This design was run with a modified .lib file in place of the original IHP SG13G2 PDK's. Gate delays, capacitances and power were changed (see the excerpt below), so these are not the results of the original IHP SG13G2. The PDK's .lef, .gds and wire RC files are unchanged.

$ cat src/rtl/decoder_select_sequencer.sv
// Select sequencer for a 2-to-4 decoder: paces {a,b} through up, down or ping-pong scans.
// Step and wrap strobes are registered and line up with each new select value.
module decoder_select_sequencer #(
   parameter int TICK_DIV = 4
) (
   input  logic       clk,
   input  logic       reset,
   input  logic       en,
   input  logic [1:0] mode,
   input  logic       load,
   input  logic [1:0] load_val,
   output logic       a,
   output logic       b,
   output logic       dir,
   output logic       step,
   output logic       wrap
);

   localparam int PW = (TICK_DIV > 1) ? $clog2(TICK_DIV) : 1;
   localparam logic [PW-1:0] PC_LAST = PW'(TICK_DIV - 1);

   localparam logic [1:0] MODE_UP     = 2'b00;
   localparam logic [1:0] MODE_DOWN   = 2'b01;
   localparam logic [1:0] MODE_PING   = 2'b10;
   localparam logic [1:0] MODE_MANUAL = 2'b11;

   logic [1:0]    sel;
   logic [PW-1:0] pc;
   logic [1:0]    nxt_sel;
   logic          nxt_dir;
   logic          nxt_wrap;

   assign a = sel[1];
   assign b = sel[0];

   // Select value, direction and wrap flag that a step would produce this cycle.
   always_comb begin
      nxt_sel  = sel;
      nxt_dir  = dir;
      nxt_wrap = 1'b0;
      case (mode)
         MODE_UP: begin
            nxt_sel  = sel + 2'd1;
            nxt_wrap = (sel == 2'd3);
         end
         MODE_DOWN: begin
            nxt_sel  = sel - 2'd1;
            nxt_wrap = (sel == 2'd0);
         end
         MODE_PING: begin
            if (!dir) begin
               if (sel == 2'd3) begin
                  nxt_sel  = 2'd2;
                  nxt_dir  = 1'b1;
                  nxt_wrap = 1'b1;
               end else begin
                  nxt_sel = sel + 2'd1;
               end
            end else begin
               if (sel == 2'd0) begin
                  nxt_sel  = 2'd1;
                  nxt_dir  = 1'b0;
                  nxt_wrap = 1'b1;
               end else begin
                  nxt_sel = sel - 2'd1;
               end
            end
         end
         default: begin
            nxt_sel  = sel;
            nxt_dir  = dir;
            nxt_wrap = 1'b0;
         end
      endcase
   end

   always_ff @(posedge clk or posedge reset) begin
      if (reset) begin
         sel  <= 2'd0;
         pc   <= '0;
         dir  <= 1'b0;
         step <= 1'b0;
         wrap <= 1'b0;
      end else if (load) begin
         sel  <= load_val;
         pc   <= '0;
         dir  <= 1'b0;
         step <= 1'b0;
         wrap <= 1'b0;
      end else if (en && (mode != MODE_MANUAL)) begin
         if (pc == PC_LAST) begin
            pc   <= '0;
            sel  <= nxt_sel;
            dir  <= nxt_dir;
            step <= 1'b1;
            wrap <= nxt_wrap;
         end else begin
            pc   <= pc + PW'(1);
            step <= 1'b0;
            wrap <= 1'b0;
         end
      end else begin
         step <= 1'b0;
         wrap <= 1'b0;
      end
   end

endmodule

$ cat config.mk
export PLATFORM = ihp-sg13g2
export DESIGN_NAME = decoder_select_sequencer
export DESIGN_NICKNAME = d
export VERILOG_FILES = /design/src/rtl/decoder_select_sequencer.sv
export SDC_FILE = /design/constraint.sdc
export NUM_CORES = 1
export LEC_CHECK = 0
export BUFFER_PORTS_ARGS = -buffer_cell sg13g2_buf_2
export CELL_PAD_IN_SITES_DETAIL_PLACEMENT = 2
export CELL_PAD_IN_SITES_GLOBAL_PLACEMENT = 2
export CORE_AREA = 22 22 85 88
export DETAILED_ROUTE_END_ITERATION = 12
export DIE_AREA = 0 0 107 110
export LIB_FILES = /design/modified/sg13g2_stdcell_typ_1p20V_25C.lib
export PLACE_DENSITY = 0.6
export SETUP_SLACK_MARGIN = 0.15
export SLEW_MARGIN = 25
export SYNTH_ARGS = -nofsm -noshare
export SYNTH_HDL_FRONTEND = slang
export SYNTH_SLANG_ARGS = --single-unit
$ cat constraint.sdc
create_clock -name clk -period 2.03 [get_ports clk]
set_clock_uncertainty 0.05 [all_clocks]
set_input_delay 0.203 -clock clk [delete_from_list [all_inputs] [get_ports clk]]
set_output_delay 0.203 -clock clk [all_outputs]
set_load 0.01 [all_outputs]
$ cat ihp-sg13g2_excerpts/config.mk
# From ihp-sg13g2/config.mk (excerpt)
# The design's config.mk overrides what is set with ?=.
export DONT_USE_CELLS += \
sg13g2_lgcp_1 \
sg13g2_sighold \
sg13g2_slgcp_1 \
sg13g2_dfrbp_2
export MIN_ROUTING_LAYER    ?= Metal2
export MAX_ROUTING_LAYER    ?= Metal5
$ cat ihp-sg13g2_excerpts/tech.lef
# From ihp-sg13g2/lef/sg13g2_tech.lef (excerpt)
LAYER Metal1
  TYPE ROUTING ;
  DIRECTION HORIZONTAL ;
  PITCH 0.42 ;
  WIDTH 0.16 ;
END Metal1
LAYER Metal2
  TYPE ROUTING ;
  DIRECTION VERTICAL ;
  PITCH 0.48 ;
  WIDTH 0.20 ;
END Metal2
LAYER Metal3
  TYPE ROUTING ;
  DIRECTION HORIZONTAL ;
  PITCH 0.42 ;
  WIDTH 0.20 ;
END Metal3
LAYER Metal4
  TYPE ROUTING ;
  DIRECTION VERTICAL ;
  PITCH 0.48 ;
  WIDTH 0.20 ;
END Metal4
LAYER Metal5
  TYPE ROUTING ;
  DIRECTION HORIZONTAL ;
  PITCH 0.42 ;
  WIDTH 0.20 ;
END Metal5
# From ihp-sg13g2/lef/sg13g2_stdcell.lef (excerpt)
SITE CoreSite
  CLASS CORE ;
  SIZE 0.48 BY 3.78 ;
END CoreSite
$ cat ihp-sg13g2_excerpts/setRC.tcl
# From ihp-sg13g2/setRC.tcl (excerpt)
# kohm/um and pF/um, for estimates until the routed wires are extracted.
set_layer_rc -layer Metal2 -resistance 2.53519E-03 -capacitance 1.69121E-04
set_layer_rc -layer Metal3 -resistance 1.54329E-03 -capacitance 1.82832E-04
set_layer_rc -layer Metal4 -resistance 6.31424E-04 -capacitance 1.66454E-04
set_layer_rc -layer Metal5 -resistance 6.84051E-04 -capacitance 8.57431E-05
set_wire_rc -signal -resistance 2.07259E-03 -capacitance 1.73072E-04
set_wire_rc -clock -resistance 2.48603E-03 -capacitance 1.44812E-04
$ cat ihp-sg13g2_excerpts/modified/cells.lib
/* Modified .lib (not the original IHP SG13G2 values) */
/* An excerpt, not the whole library; the values are the modified ones that the flow read. It holds,
   for a selection of cell families, the type with the most instances after synthesis (run 1). Some
   cells of the worst setup path after synthesis (run 1) are included. Some of that path's arcs have
   their delay table, with only the index points near the path's slews and loads. The other tables
   are samples, cut to their first index points. Other cells, attributes and tables are omitted. */
/* /design/modified/sg13g2_stdcell_typ_1p20V_25C.lib (modified) */
library (sg13g2_stdcell_typ_1p20V_25C) {
  delay_model : table_lookup;
  capacitive_load_unit (1,pf);
  leakage_power_unit : "1pW";
  time_unit : "1ns";
  voltage_unit : "1V";
  nom_voltage : 1.2;
  power_lut_template (POWER_7x7ds1) {
    variable_1 : input_transition_time;
    variable_2 : total_output_net_capacitance;
  }
  lu_table_template (TIMING_DELAY_7x7ds1) {
    variable_1 : input_net_transition;
    variable_2 : total_output_net_capacitance;
  }
  power_lut_template (passive_POWER_7x1ds1) {
    variable_1 : input_transition_time;
  }
  cell (sg13g2_a22oi_1) {
    area : 10.8486;
    cell_leakage_power : 251.346;
    pin (Y) {
      direction : "output";
      function : "!((A1*A2)+(B1*B2))";
      max_capacitance : 0.3;
      timing () {
        related_pin : "A1";
        timing_sense : negative_unate;
        timing_type : combinational;
        cell_rise (TIMING_DELAY_7x7ds1) {
          index_1 ("0.0186, 0.0966, 0.174");
          index_2 ("0.001, 0.0234, 0.039");
          values ( \
            "0.037312, 0.128029, 0.190261", \
            "0.0565993, 0.151011, 0.2135", \
            "0.0680688, 0.17014, 0.233188" \
          );
        }
      }
      internal_power () {
        related_pin : "B2";
        rise_power (POWER_7x7ds1) {
          index_1 ("0.0186, 0.0966");
          index_2 ("0.001, 0.0234, 0.039");
          values ( \
            "0.00323952, 0.00354542, 0.00353065", \
            "0.002908, 0.00326234, 0.00333798" \
          );
        }
      }
    }
    pin (A1) {
      direction : "input";
      capacitance : 0.00356915;
      rise_capacitance : 0.00354266;
      fall_capacitance : 0.00359565;
    }
    pin (A2) {
      direction : "input";
      capacitance : 0.00356004;
      rise_capacitance : 0.00361912;
      fall_capacitance : 0.00350098;
    }
    pin (B1) {
      direction : "input";
      capacitance : 0.00349355;
      rise_capacitance : 0.00365131;
      fall_capacitance : 0.0033358;
    }
    pin (B2) {
      direction : "input";
      capacitance : 0.0034677;
      rise_capacitance : 0.00354061;
      fall_capacitance : 0.0033948;
    }
  }
  cell (sg13g2_and2_1) {
    area : 9.072;
    cell_leakage_power : 199.535;
    pin (X) {
      direction : "output";
      function : "(A*B)";
      max_capacitance : 0.3;
      timing () {
        related_pin : "A";
        timing_sense : positive_unate;
        timing_type : combinational;
        cell_rise (TIMING_DELAY_7x7ds1) {
          index_1 ("0.0186, 0.0966");
          index_2 ("0.001, 0.0234, 0.039");
          values ( \
            "0.0457453, 0.0932066, 0.123362", \
            "0.0679562, 0.116089, 0.146192" \
          );
        }
      }
    }
    pin (A) {
      direction : "input";
      capacitance : 0.00266969;
      rise_capacitance : 0.00267159;
      fall_capacitance : 0.00266778;
    }
    pin (B) {
      direction : "input";
      capacitance : 0.00266293;
      rise_capacitance : 0.00271897;
      fall_capacitance : 0.00260688;
    }
  }
  cell (sg13g2_dfrbpq_1) {
    area : 48.9888;
    cell_leakage_power : 964.875;
    pin (Q) {
      direction : "output";
      function : "IQ";
      max_capacitance : 0.3;
      timing () {
        related_pin : "CLK";
        timing_sense : non_unate;
        timing_type : rising_edge;
        cell_rise (TIMING_DELAY_7x7ds1) {
          index_1 ("0.0186, 0.0966, 0.174");
          index_2 ("0.001, 0.0234");
          values ( \
            "0.148496, 0.210478", \
            "0.184189, 0.246717", \
            "0.208574, 0.270987" \
          );
        }
      }
    }
    pin (CLK) {
      direction : "input";
      capacitance : 0.00365598;
      rise_capacitance : 0.00391954;
      fall_capacitance : 0.00334848;
      internal_power () {
        rise_power (passive_POWER_7x1ds1) {
          index_1 ("0.0186, 0.0966");
          values ( \
            "0.0177853, 0.0171634" \
          );
        }
      }
    }
    pin (D) {
      direction : "input";
      capacitance : 0.0018739;
      rise_capacitance : 0.00186058;
      fall_capacitance : 0.00188723;
    }
    pin (RESET_B) {
      direction : "input";
      capacitance : 0.00671439;
      rise_capacitance : 0.0067275;
      fall_capacitance : 0.00670346;
    }
    ff (IQ,IQN) {
      clear : "RESET_B'";
      clocked_on : "CLK";
      next_state : "D";
    }
  }
  cell (sg13g2_inv_1) {
    area : 5.4432;
    cell_leakage_power : 122.226;
    pin (Y) {
      direction : "output";
      function : "!(A)";
      max_capacitance : 0.3;
      timing () {
        related_pin : "A";
        timing_sense : negative_unate;
        timing_type : combinational;
        cell_rise (TIMING_DELAY_7x7ds1) {
          index_1 ("0.0186, 0.0966, 0.174");
          index_2 ("0.001, 0.0234");
          values ( \
            "0.01748, 0.0721624", \
            "0.0338584, 0.108272", \
            "0.0420404, 0.136876" \
          );
        }
      }
    }
    pin (A) {
      direction : "input";
      capacitance : 0.0029248;
      rise_capacitance : 0.00297758;
      fall_capacitance : 0.00287202;
    }
  }
  cell (sg13g2_mux2_2) {
    area : 19.9584;
    cell_leakage_power : 398.987;
    pin (X) {
      direction : "output";
      function : "(!S*A0)+(S*A1)";
      max_capacitance : 0.6;
      timing () {
        related_pin : "A0";
        timing_sense : positive_unate;
        timing_type : combinational;
        cell_rise (TIMING_DELAY_7x7ds1) {
          index_1 ("0.0186, 0.0966, 0.174");
          index_2 ("0.001, 0.0468");
          values ( \
            "0.0783099, 0.145953", \
            "0.111089, 0.179122", \
            "0.134903, 0.204364" \
          );
        }
      }
    }
    pin (A0) {
      direction : "input";
      capacitance : 0.00329878;
      rise_capacitance : 0.00334574;
      fall_capacitance : 0.00325179;
    }
    pin (A1) {
      direction : "input";
      capacitance : 0.00342157;
      rise_capacitance : 0.00346871;
      fall_capacitance : 0.00337444;
    }
    pin (S) {
      direction : "input";
      capacitance : 0.00600019;
      rise_capacitance : 0.00605543;
      fall_capacitance : 0.00594494;
    }
  }
  cell (sg13g2_nand2_1) {
    area : 7.2576;
    cell_leakage_power : 137.305;
    pin (Y) {
      direction : "output";
      function : "!(A*B)";
      max_capacitance : 0.3;
    }
    pin (A) {
      direction : "input";
      capacitance : 0.00265506;
      rise_capacitance : 0.00269343;
      fall_capacitance : 0.00261668;
    }
    pin (B) {
      direction : "input";
      capacitance : 0.00273987;
      rise_capacitance : 0.00284835;
      fall_capacitance : 0.00263138;
    }
  }
  cell (sg13g2_nand2_2) {
    area : 10.8864;
    pin (Y) {
      direction : "output";
      function : "!(A*B)";
      max_capacitance : 0.6;
      timing () {
        related_pin : "B";
        timing_sense : negative_unate;
        timing_type : combinational;
        cell_rise (TIMING_DELAY_7x7ds1) {
          index_1 ("0.0186, 0.0966, 0.174");
          index_2 ("0.001, 0.0468");
          values ( \
            "0.0278124, 0.102067", \
            "0.0551132, 0.15086", \
            "0.0691553, 0.189892" \
          );
        }
      }
    }
    pin (A) {
      direction : "input";
      capacitance : 0.00514429;
      rise_capacitance : 0.00522948;
      fall_capacitance : 0.00505911;
    }
    pin (B) {
      direction : "input";
      capacitance : 0.00525608;
      rise_capacitance : 0.00547613;
      fall_capacitance : 0.00503603;
    }
  }
  cell (sg13g2_nand4_1) {
    area : 10.8864;
    pin (Y) {
      direction : "output";
      function : "!(A*B*C*D)";
      max_capacitance : 0.3;
      timing () {
        related_pin : "D";
        timing_sense : negative_unate;
        timing_type : combinational;
        cell_fall (TIMING_DELAY_7x7ds1) {
          index_1 ("0.0186, 0.0966");
          index_2 ("0.001, 0.0234");
          values ( \
            "0.0937406, 0.294806", \
            "0.122937, 0.327683" \
          );
        }
      }
    }
    pin (A) {
      direction : "input";
      capacitance : 0.00264135;
      rise_capacitance : 0.00267027;
      fall_capacitance : 0.00261241;
    }
    pin (B) {
      direction : "input";
      capacitance : 0.00276951;
      rise_capacitance : 0.00285842;
      fall_capacitance : 0.00268059;
    }
    pin (C) {
      direction : "input";
      capacitance : 0.00278674;
      rise_capacitance : 0.00288735;
      fall_capacitance : 0.00268614;
    }
    pin (D) {
      direction : "input";
      capacitance : 0.00275939;
      rise_capacitance : 0.00287157;
      fall_capacitance : 0.00264723;
    }
  }
  cell (sg13g2_nor2b_1) {
    area : 9.072;
    cell_leakage_power : 134.166;
    pin (Y) {
      direction : "output";
      function : "!(A+!B_N)";
      max_capacitance : 0.3;
      timing () {
        related_pin : "A";
        timing_sense : negative_unate;
        timing_type : combinational;
        cell_rise (TIMING_DELAY_7x7ds1) {
          index_1 ("0.0186, 0.0966");
          index_2 ("0.001, 0.0234");
          values ( \
            "0.04168, 0.198344", \
            "0.0687398, 0.239965" \
          );
        }
      }
      internal_power () {
        related_pin : "B_N";
        rise_power (POWER_7x7ds1) {
          index_1 ("0.0186, 0.0966, 0.174");
          index_2 ("0.001, 0.0234");
          values ( \
            "0.00471511, 0.00489586", \
            "0.00460744, 0.0048388", \
            "0.0045714, 0.0047839" \
          );
        }
      }
    }
    pin (A) {
      direction : "input";
      capacitance : 0.0026896;
      rise_capacitance : 0.00275759;
      fall_capacitance : 0.00262161;
    }
    pin (B_N) {
      direction : "input";
      capacitance : 0.00208466;
      rise_capacitance : 0.00211244;
      fall_capacitance : 0.00205688;
    }
  }
  cell (sg13g2_o21ai_1) {
    area : 9.072;
    cell_leakage_power : 173.497;
    pin (Y) {
      direction : "output";
      function : "!((A1+A2)*B1)";
      max_capacitance : 0.3;
      timing () {
        related_pin : "A2";
        timing_sense : negative_unate;
        timing_type : combinational;
        cell_rise (TIMING_DELAY_7x7ds1) {
          index_1 ("0.0186, 0.0966");
          index_2 ("0.001, 0.0234, 0.039");
          values ( \
            "0.0409387, 0.151455, 0.226615", \
            "0.0615282, 0.176394, 0.251801" \
          );
        }
      }
    }
    pin (A1) {
      direction : "input";
      capacitance : 0.0034727;
      rise_capacitance : 0.00356811;
      fall_capacitance : 0.00337729;
    }
    pin (A2) {
      direction : "input";
      capacitance : 0.00344082;
      rise_capacitance : 0.00363337;
      fall_capacitance : 0.00324827;
    }
    pin (B1) {
      direction : "input";
      capacitance : 0.00330592;
      rise_capacitance : 0.00339861;
      fall_capacitance : 0.00321323;
    }
  }
  cell (sg13g2_or3_1) {
    area : 12.7008;
    cell_leakage_power : 152.404;
    pin (X) {
      direction : "output";
      function : "(A+B+C)";
      max_capacitance : 0.3;
      timing () {
        related_pin : "B";
        timing_sense : positive_unate;
        timing_type : combinational;
        cell_fall (TIMING_DELAY_7x7ds1) {
          index_1 ("0.174, 0.3294");
          index_2 ("0.001, 0.0234");
          values ( \
            "0.171854, 0.246386", \
            "0.202872, 0.280631" \
          );
        }
      }
    }
    pin (A) {
      direction : "input";
      capacitance : 0.00230886;
      rise_capacitance : 0.00231828;
      fall_capacitance : 0.00229946;
    }
    pin (B) {
      direction : "input";
      capacitance : 0.00224959;
      rise_capacitance : 0.0022823;
      fall_capacitance : 0.00221688;
    }
    pin (C) {
      direction : "input";
      capacitance : 0.00213874;
      rise_capacitance : 0.00222446;
      fall_capacitance : 0.00205303;
    }
  }
  cell (sg13g2_xor2_1) {
    area : 14.5152;
    cell_leakage_power : 214.388;
    pin (X) {
      direction : "output";
      function : "(A^B)";
      max_capacitance : 0.3;
      timing () {
        related_pin : "A";
        timing_sense : non_unate;
        timing_type : combinational;
        cell_rise (TIMING_DELAY_7x7ds1) {
          index_1 ("0.0186, 0.0966, 0.174");
          index_2 ("0.001, 0.0234, 0.039");
          values ( \
            "0.0393466, 0.127747, 0.188292", \
            "0.0585175, 0.149924, 0.210666", \
            "0.0702495, 0.168592, 0.229843" \
          );
        }
      }
    }
    pin (A) {
      direction : "input";
      capacitance : 0.00586018;
      rise_capacitance : 0.00592992;
      fall_capacitance : 0.00579042;
    }
    pin (B) {
      direction : "input";
      capacitance : 0.00523832;
      rise_capacitance : 0.00532111;
      fall_capacitance : 0.00515554;
    }
  }
}
(results with the modified .lib)
* Cells and area after synthesis (run 1), for the excerpt's cell types
Cells by type:
- dfrbpq_1 | count 7, area 342.9 µm²
- nor2b_1 | count 5, area 45.4 µm²
- nand2_1 | count 4, area 29.0 µm²
- a22oi_1 | count 3, area 32.5 µm²
- o21ai_1 | count 3, area 27.2 µm²
- inv_1 | count 3, area 16.3 µm²
- xor2_1 | count 2, area 29.0 µm²
- nand4_1 | count 2, area 21.8 µm²
- mux2_2 | count 1, area 20.0 µm²
- or3_1 | count 1, area 12.7 µm²
- nand2_2 | count 1, area 10.9 µm²
- and2_1 | count 1, area 9.1 µm²
- types not in the excerpt (9) | count 14, area 141.5 µm²
- total | count 47, area 738.3 µm²

* Slew, load and delay along the worst setup path after synthesis (run 1)
OpenSTA, ideal clock, no wires.
Launch: path type input to register, arrival at the input port 0.2030 ns
Arcs:
- nand2_2 | arc B to Y, edges fall to rise, slew at the input 0.0000 ns, load 0.0086 pF, cell delay 0.0327 ns
- nand4_1 | arc D to Y, edges rise to fall, slew at the input 0.0306 ns, load 0.0157 pF, cell delay 0.2309 ns
- or3_1 | arc B to X, edges fall to fall, slew at the input 0.2336 ns, load 0.0032 pF, cell delay 0.1914 ns
- o21ai_1 | arc A2 to Y, edges fall to rise, slew at the input 0.0374 ns, load 0.0019 pF, cell delay 0.0502 ns
At the end point: arrival time 0.7082 ns, data required time 1.8637 ns, path slack 1.1555 ns

(results with the modified .lib)
==> flow_metrics.env, run 1 <==
export IMPL_reg2reg_slack_ns=1.13
export IMPL_power_switching_mw=0.0626
export IMPL_cts_tree="built"
export IMPL_grt_total_usage_pct=2.24
export IMPL_min_period_ns=0.904
export IMPL_first_iter_violations=17
export IMPL_antenna_found_initial=0
export IMPL_status="finished clean"
export IMPL_dp_hpwl_um=1380
export IMPL_max_freq_mhz=1110
export IMPL_combinationalPowerShare_pct=9.3
export IMPL_dp_cells=60
export IMPL_grt_first_pass_wirelength_um=2690
export IMPL_pin_count=13
export IMPL_netlist_area_um2=738
export IMPL_clkPwrFrac_pct=19.6
export IMPL_cts_sinks=7
export IMPL_die_area_um2=11800
export IMPL_drcViolationCount=0
export IMPL_yosysTopAreaCell="dfrbpq_1"
export IMPL_routed_via_count=357
export IMPL_cp_required_ns=2.01
export IMPL_hold_start="load"
export IMPL_p_seq_share_pct=71.0
export IMPL_dr_pass1_iters=3
export IMPL_peakVddDrop_v=0.00215
export IMPL_layout_cells_most_common_list="15 x buf_2, 7 x dfrbpq_1, 5 x nor2b_1"
export IMPL_leakagePower_nw=375
export IMPL_seq_area_frac_synth_pct=46.4
export IMPL_clockBufferDepth=2
export IMPL_setup_viol=0
export IMPL_die_height_um=110
export IMPL_drv_fanout=0
export IMPL_die_x_um=107
export IMPL_post_cts_resized=0
export IMPL_routabilityCongestion=0.465
export IMPL_yosys_warnings=1
export IMPL_final_common_cell="buf_2"
export IMPL_synthDominantCellAreaShare_pct=46.4
export IMPL_grt_start_max_net_pins=9
export IMPL_timing_final_max_slew_violations=0
export IMPL_tapCellCount=0
export IMPL_rsz0062_at_grt="no"
export IMPL_wl_um=1720
export IMPL_totalNegativeSetupSlack_ns=0
export IMPL_fin_cells=64
export IMPL_reg2reg_to="sel[1]$_DFFE_PP0P_"
export IMPL_internal_power_mw=0.385
export IMPL_crit_fanout=4
export IMPL_syn_nets=55
export IMPL_start_util_pct=18.3
export IMPL_ys_top_cells_by_area="dfrbpq_1 46%, nor2b_1 6.1%, a22oi_1 4.4%, nand2_1 3.9%, xor2_1 3.9%"
export IMPL_root_buffer="buf_2"
export IMPL_nNetsFinal=73
export IMPL_rows=17
export IMPL_hold_path_class="input port to flip-flop"
export IMPL_r2r_cells=3
export IMPL_hold_path_depth=2
export IMPL_wl_per_cell_um=26.8
export IMPL_antenna_cells=0
export IMPL_drv_cap=0
export IMPL_ys_ff_latch=7
export IMPL_ant_nets=0
export IMPL_worstMarginPinSlew_ns=0.267
export IMPL_avgSynthCellArea_um2=15.7
export IMPL_coreArea_um2=4040
export IMPL_fin_crit_sh_pct=44.5
export IMPL_hold_violations=0
export IMPL_powerDensity_nw_per_um2=500
export IMPL_clk_pin_slew_ns=0.05
export IMPL_drive_above_1_share_pct=29.7
export IMPL_viasPerCell=5.58
export IMPL_p_sw_share_pct=14.0
export IMPL_area_growth_pct=21.4
export IMPL_n_fill_cell=312
export IMPL_synth_cell_types=21
export IMPL_hold_buffers=0
export IMPL_synth_cells=47
export IMPL_critical_path_class="flip-flop to flip-flop"
export IMPL_arrival_ns=0.88
export IMPL_maxSlewHeadroom_pct=89.3
export IMPL_grt_pass1_vias=425
export IMPL_r2r_start="pc[0]$_DFFE_PP0P_"
export IMPL_cts_buffers=3
export IMPL_grt_overflow_total=0
export IMPL_worst_setup_path_end_kind="flip-flop"
export IMPL_cp_start_kind="flip-flop"
export IMPL_whs_endpoint="dir$_DFFE_PP0P_"
export IMPL_insertion_delay_ns=0.14
export IMPL_htree_num_levels=1
export IMPL_port_buffers=12
export IMPL_post_cts_setup_buffer_count=0
-- Yosys cell counts (all sizes together) --
cell    count
and2        1
xnor2       1
nand2b      2
nor3        1
dfrbpq      7
nand3       1
o21ai       3
nand2       5
inv         3
nor2b       5
mux2        2
nand3b      1
a22oi       3
nor2        4
xor2        2
nand4       2
or3         1
a21oi       3
-- kinds of logic after synthesis --
kind of cell              count (synthesis)  share of synthesized area (%)
xor gates and xnor gates                  3                           5.90
muxes                                     2                           5.16
AOI/OAI and AO/OA                         9                           11.8
and+or+nand+nor                          23                           28.5
DFF                                       7                           46.4
buffers and inverters                     3                           2.21
-- power groups by stage --
stage	clock network (mW)	registers, mW	logic [mW]
2_1_floorplan	0	0.321	0.0251
3_3_place_gp	0	0.323	0.0420
3_5_place_dp	0	0.323	0.0422
4_1_cts	0.0897	0.319	0.0424
5_1_grt	0.0941	0.320	0.0466
6_report	0.0881	0.318	0.0417
-- per-layer routing --
| metal | wire (um) | up-vias | share of wire, % | global-route usage [%] |
|---|---|---|---|---|
| Metal5 | 0 | - | 0 | 0 |
| Metal4 | 15 | 0 | 0.87 | 0 |
| Metal3 | 866 | 2 | 50 | 4.01 |
| Metal2 | 832 | 155 | 49 | 5.02 |
| Metal1 | - | 200 | - | - |
-- flip-flops by register name, indices dropped and copies added, names as in the netlist --
register and flops:
pc 2, sel 2, dir 1, step 1, wrap 1
-- critical path, stage by stage (launching register included) --
cell and delay (ns):
dfrbpq_1 0.22, nand4_1 0.26, or3_1 0.20, o21ai_1 0.06
-- how the worst max path moves through the flow --
stage                            startpoint                 end  slack (ns)  cells after the start
final                     pc[0]$_DFFE_PP0P_  sel[1]$_DFFE_PP0P_        1.13                      3
after detailed placement            mode[1]  sel[1]$_DFFE_PP0P_        0.97                      5
after floorplan                     mode[1]  sel[1]$_DFFE_PP0P_        1.16                      4
after global routing      pc[0]$_DFFE_PP0P_      wrap$_DFF_PP0_        1.05                      3
after global placement              mode[1]  sel[1]$_DFFE_PP0P_        0.99                      5
after CTS                 pc[1]$_DFFE_PP0P_  sel[1]$_DFFE_PP0P_        1.12                      3
-- per-stage QoR --
step | setup WS, ns | total power, mW | instance area, um2 | utilization, % | hold WS (ns)
finish | 1.13 | 0.448 | 896 | 22.2 | 0.129
global route | 1.05 | 0.460 | 896 | 22.2 | 0.129
CTS | 1.12 | 0.451 | 896 | 22.2 | 0.122
detailed placement | 0.968 | 0.365 | 855 | 21.1 | 0.242
global placement | 0.987 | 0.365 | 855 | 21.1 | 0.238
floorplan | 1.16 | 0.346 | 738 | - | 0.199
-- final cells by class --
type / count / area [um2] / share of cell area, %
flip-flops and latches: 7 / 343 / 38.3
repair buffers: 13 / 116 / 13.0
clock buffers: 4 / 41.7 / 4.66
inverters: 3 / 16.3 / 1.82
multi-input cells: 37 / 379 / 42.3
Power figures use the tool's default switching activity.
==> run 2, diff against run 1 <==
==> constraint.sdc (replaced) <==
create_clock -name clk -period 0.93 [get_ports clk]
set_clock_uncertainty 0.05 [all_clocks]
set_input_delay 0.093 -clock clk [delete_from_list [all_inputs] [get_ports clk]]
set_output_delay 0.093 -clock clk [all_outputs]
set_load 0.01 [all_outputs]
(results with the modified .lib)
==> flow_metrics.env, run 2 (same netlist as run 1, synthesis figures left out) <==
export IMPL_wl_per_cell_um=25.7
export IMPL_grt_pass1_vias=467
export IMPL_coreArea_um2=4040
export IMPL_setup_viol=0
export IMPL_grt_first_pass_wirelength_um=2920
export IMPL_hold_violations=0
export IMPL_crit_fanout=3
export IMPL_n_fill_cell=305
export IMPL_maxSlewHeadroom_pct=91.8
export IMPL_final_common_cell="buf_2"
export IMPL_internal_power_mw=0.856
export IMPL_powerDensity_nw_per_um2=1020
export IMPL_port_buffers=12
export IMPL_clockBufferDepth=2
export IMPL_final_seq_area_um2=350
export IMPL_p_seq_share_pct=70.2
export IMPL_drive_above_1_share_pct=38.9
export IMPL_status="finished clean"
export IMPL_routabilityCongestion=0.468
export IMPL_critical_path_class="flip-flop to flip-flop"
export IMPL_die_x_um=107
export IMPL_nNetsFinal=81
export IMPL_ant_nets=0
export IMPL_power_mw=0.997
export IMPL_dr_pass1_iters=3
export IMPL_drv_fanout=0
export IMPL_setup_ws_ns=0.0891
export IMPL_die_height_um=110
export IMPL_wl_um=1850
export IMPL_cts_tree="built"
export IMPL_power_switching_mw=0.141
export IMPL_root_buffer="buf_2"
export IMPL_grt_total_usage_pct=2.40
export IMPL_drv_cap=0
export IMPL_arrival_ns=0.82
export IMPL_cts_sinks=7
export IMPL_min_period_ns=0.841
export IMPL_routed_via_count=390
export IMPL_die_area_um2=11800
export IMPL_htree_num_levels=1
export IMPL_rows=17
export IMPL_viasPerCell=5.42
export IMPL_grt_start_max_net_pins=9
export IMPL_area_growth_pct=31.9
export IMPL_timing_final_max_slew_violations=0
export IMPL_peakVddDrop_v=0.00413
export IMPL_dp_slack_ns=0.0617
export IMPL_drcViolationCount=0
export IMPL_clkPwrFrac_pct=19.4
export IMPL_start_util_pct=18.3
export IMPL_max_freq_mhz=1190
export IMPL_p_sw_share_pct=14.1
export IMPL_pin_count=13
export IMPL_rsz0062_at_grt="yes"
export IMPL_cp_required_ns=0.91
export IMPL_antenna_found_initial=0
export IMPL_dp_hpwl_um=1420
export IMPL_leakagePower_nw=369
export IMPL_antenna_cells=0
export IMPL_tapCellCount=0
export IMPL_grt_overflow_total=0
export IMPL_cp_start_kind="flip-flop"
export IMPL_first_iter_violations=11
export IMPL_worst_setup_path_end_kind="flip-flop"
export IMPL_fin_crit_sh_pct=90.4
export IMPL_clk_pin_slew_ns=0.05
export IMPL_reg_top3="pc: 2 flops, sel: 2 flops"
export IMPL_totalNegativeSetupSlack_ns=0
export IMPL_insertion_delay_ns=0.14
export IMPL_cts_buffers=3
export IMPL_worstMarginPinSlew_ns=0.205
export IMPL_multi_input_area_um2=386
export IMPL_layout_cells_most_common_list="18 x buf_2, 6 x buf_1, 4 x nand2_1, 4 x nor2b_1, 4 x dfrbpq_2"
export IMPL_combinationalPowerShare_pct=10.4
export IMPL_hold_path_class="input port to flip-flop"
==> run 2: changes by cell type in the layout (fill, tap and decap cells not counted) <==
cell      before  now
nor2b_1        5    4
nor2b_2        0    1
buf_1          1    6
dfrbpq_1       7    3
buf_2         15   18
nor2_1         3    2
dfrbpq_2       0    4
nor2_2         1    2
==> run 2: layout make-up <==
type	count	share of cell area, %
Multi-Input combinational cell	37	39.7
Sequential cell	7	35.9
Timing Repair Buffer	21	18.4
Clock buffer	4	4.28
Inverter	3	1.68
==> run 2: final timing paths <==
| path | from | cells past startpoint | slack [ns] | to |
|---|---|---|---|---|
| max reg2reg | pc[0]$_DFFE_PP0P_ | 4 | 0.09 | sel[1]$_DFFE_PP0P_ |
| min in group asynchronous | reset | 2 | 0.25 | pc[1]$_DFFE_PP0P_ |
| min | load | 2 | 0.04 | dir$_DFFE_PP0P_ |
| max | pc[0]$_DFFE_PP0P_ | 4 | 0.09 | sel[1]$_DFFE_PP0P_ |
| min reg2reg | dir$_DFFE_PP0P_ | 2 | 0.25 | dir$_DFFE_PP0P_ |
| max in group asynchronous | reset | 2 | 0.56 | wrap$_DFF_PP0_ |
==> run 2: worst max-delay path, cell delays in order (launching register included) <==
cell and delay [ns]:
dfrbpq_2 0.19, nand4_1 0.17, buf_2 0.12, or3_1 0.14
o21ai_1 0.06
==> run 2: repair_timing <==
| action | CTS | global route |
|---|---|---|
| hold buffers | 0 | 0 |
| pin swaps | 1 | 0 |
| endpoints found under the setup margin | 4 | 4 |
| setup buffers | 3 | 2 |
| gates resized for setup | 4 | 2 |
==> run 2: per-layer routing <==
metal   GRT usage, %  up-vias  wire [um]
Metal2          5.76      171        991
Metal1             -      217          -
Metal5             0        -          0
Metal4             0        0         21
Metal3          4.01        2        834
==> run 2: power groups by stage <==
stage | registers (mW) | logic (mW) | clock network [mW]
floorplan | 0.705 | 0.0549 | 0
global placement | 0.707 | 0.0953 | 0
detailed placement | 0.707 | 0.0951 | 0
CTS | 0.702 | 0.0998 | 0.200
global route | 0.702 | 0.115 | 0.217
finish | 0.700 | 0.103 | 0.194
==> run 2: through the flow <==
stage | instance area [um2] | std cells | util, % | hold slack, ns
2_1_floorplan | 742 | 47 | - | 0.0886
3_3_place_gp | 882 | 63 | 21.8 | 0.191
3_5_place_dp | 882 | 63 | 21.8 | 0.190
4_1_cts | 956 | 70 | 23.7 | 0.0345
5_1_grt | 974 | 72 | 24.1 | 0.0256
6_report | 974 | 72 | 24.1 | 0.0363
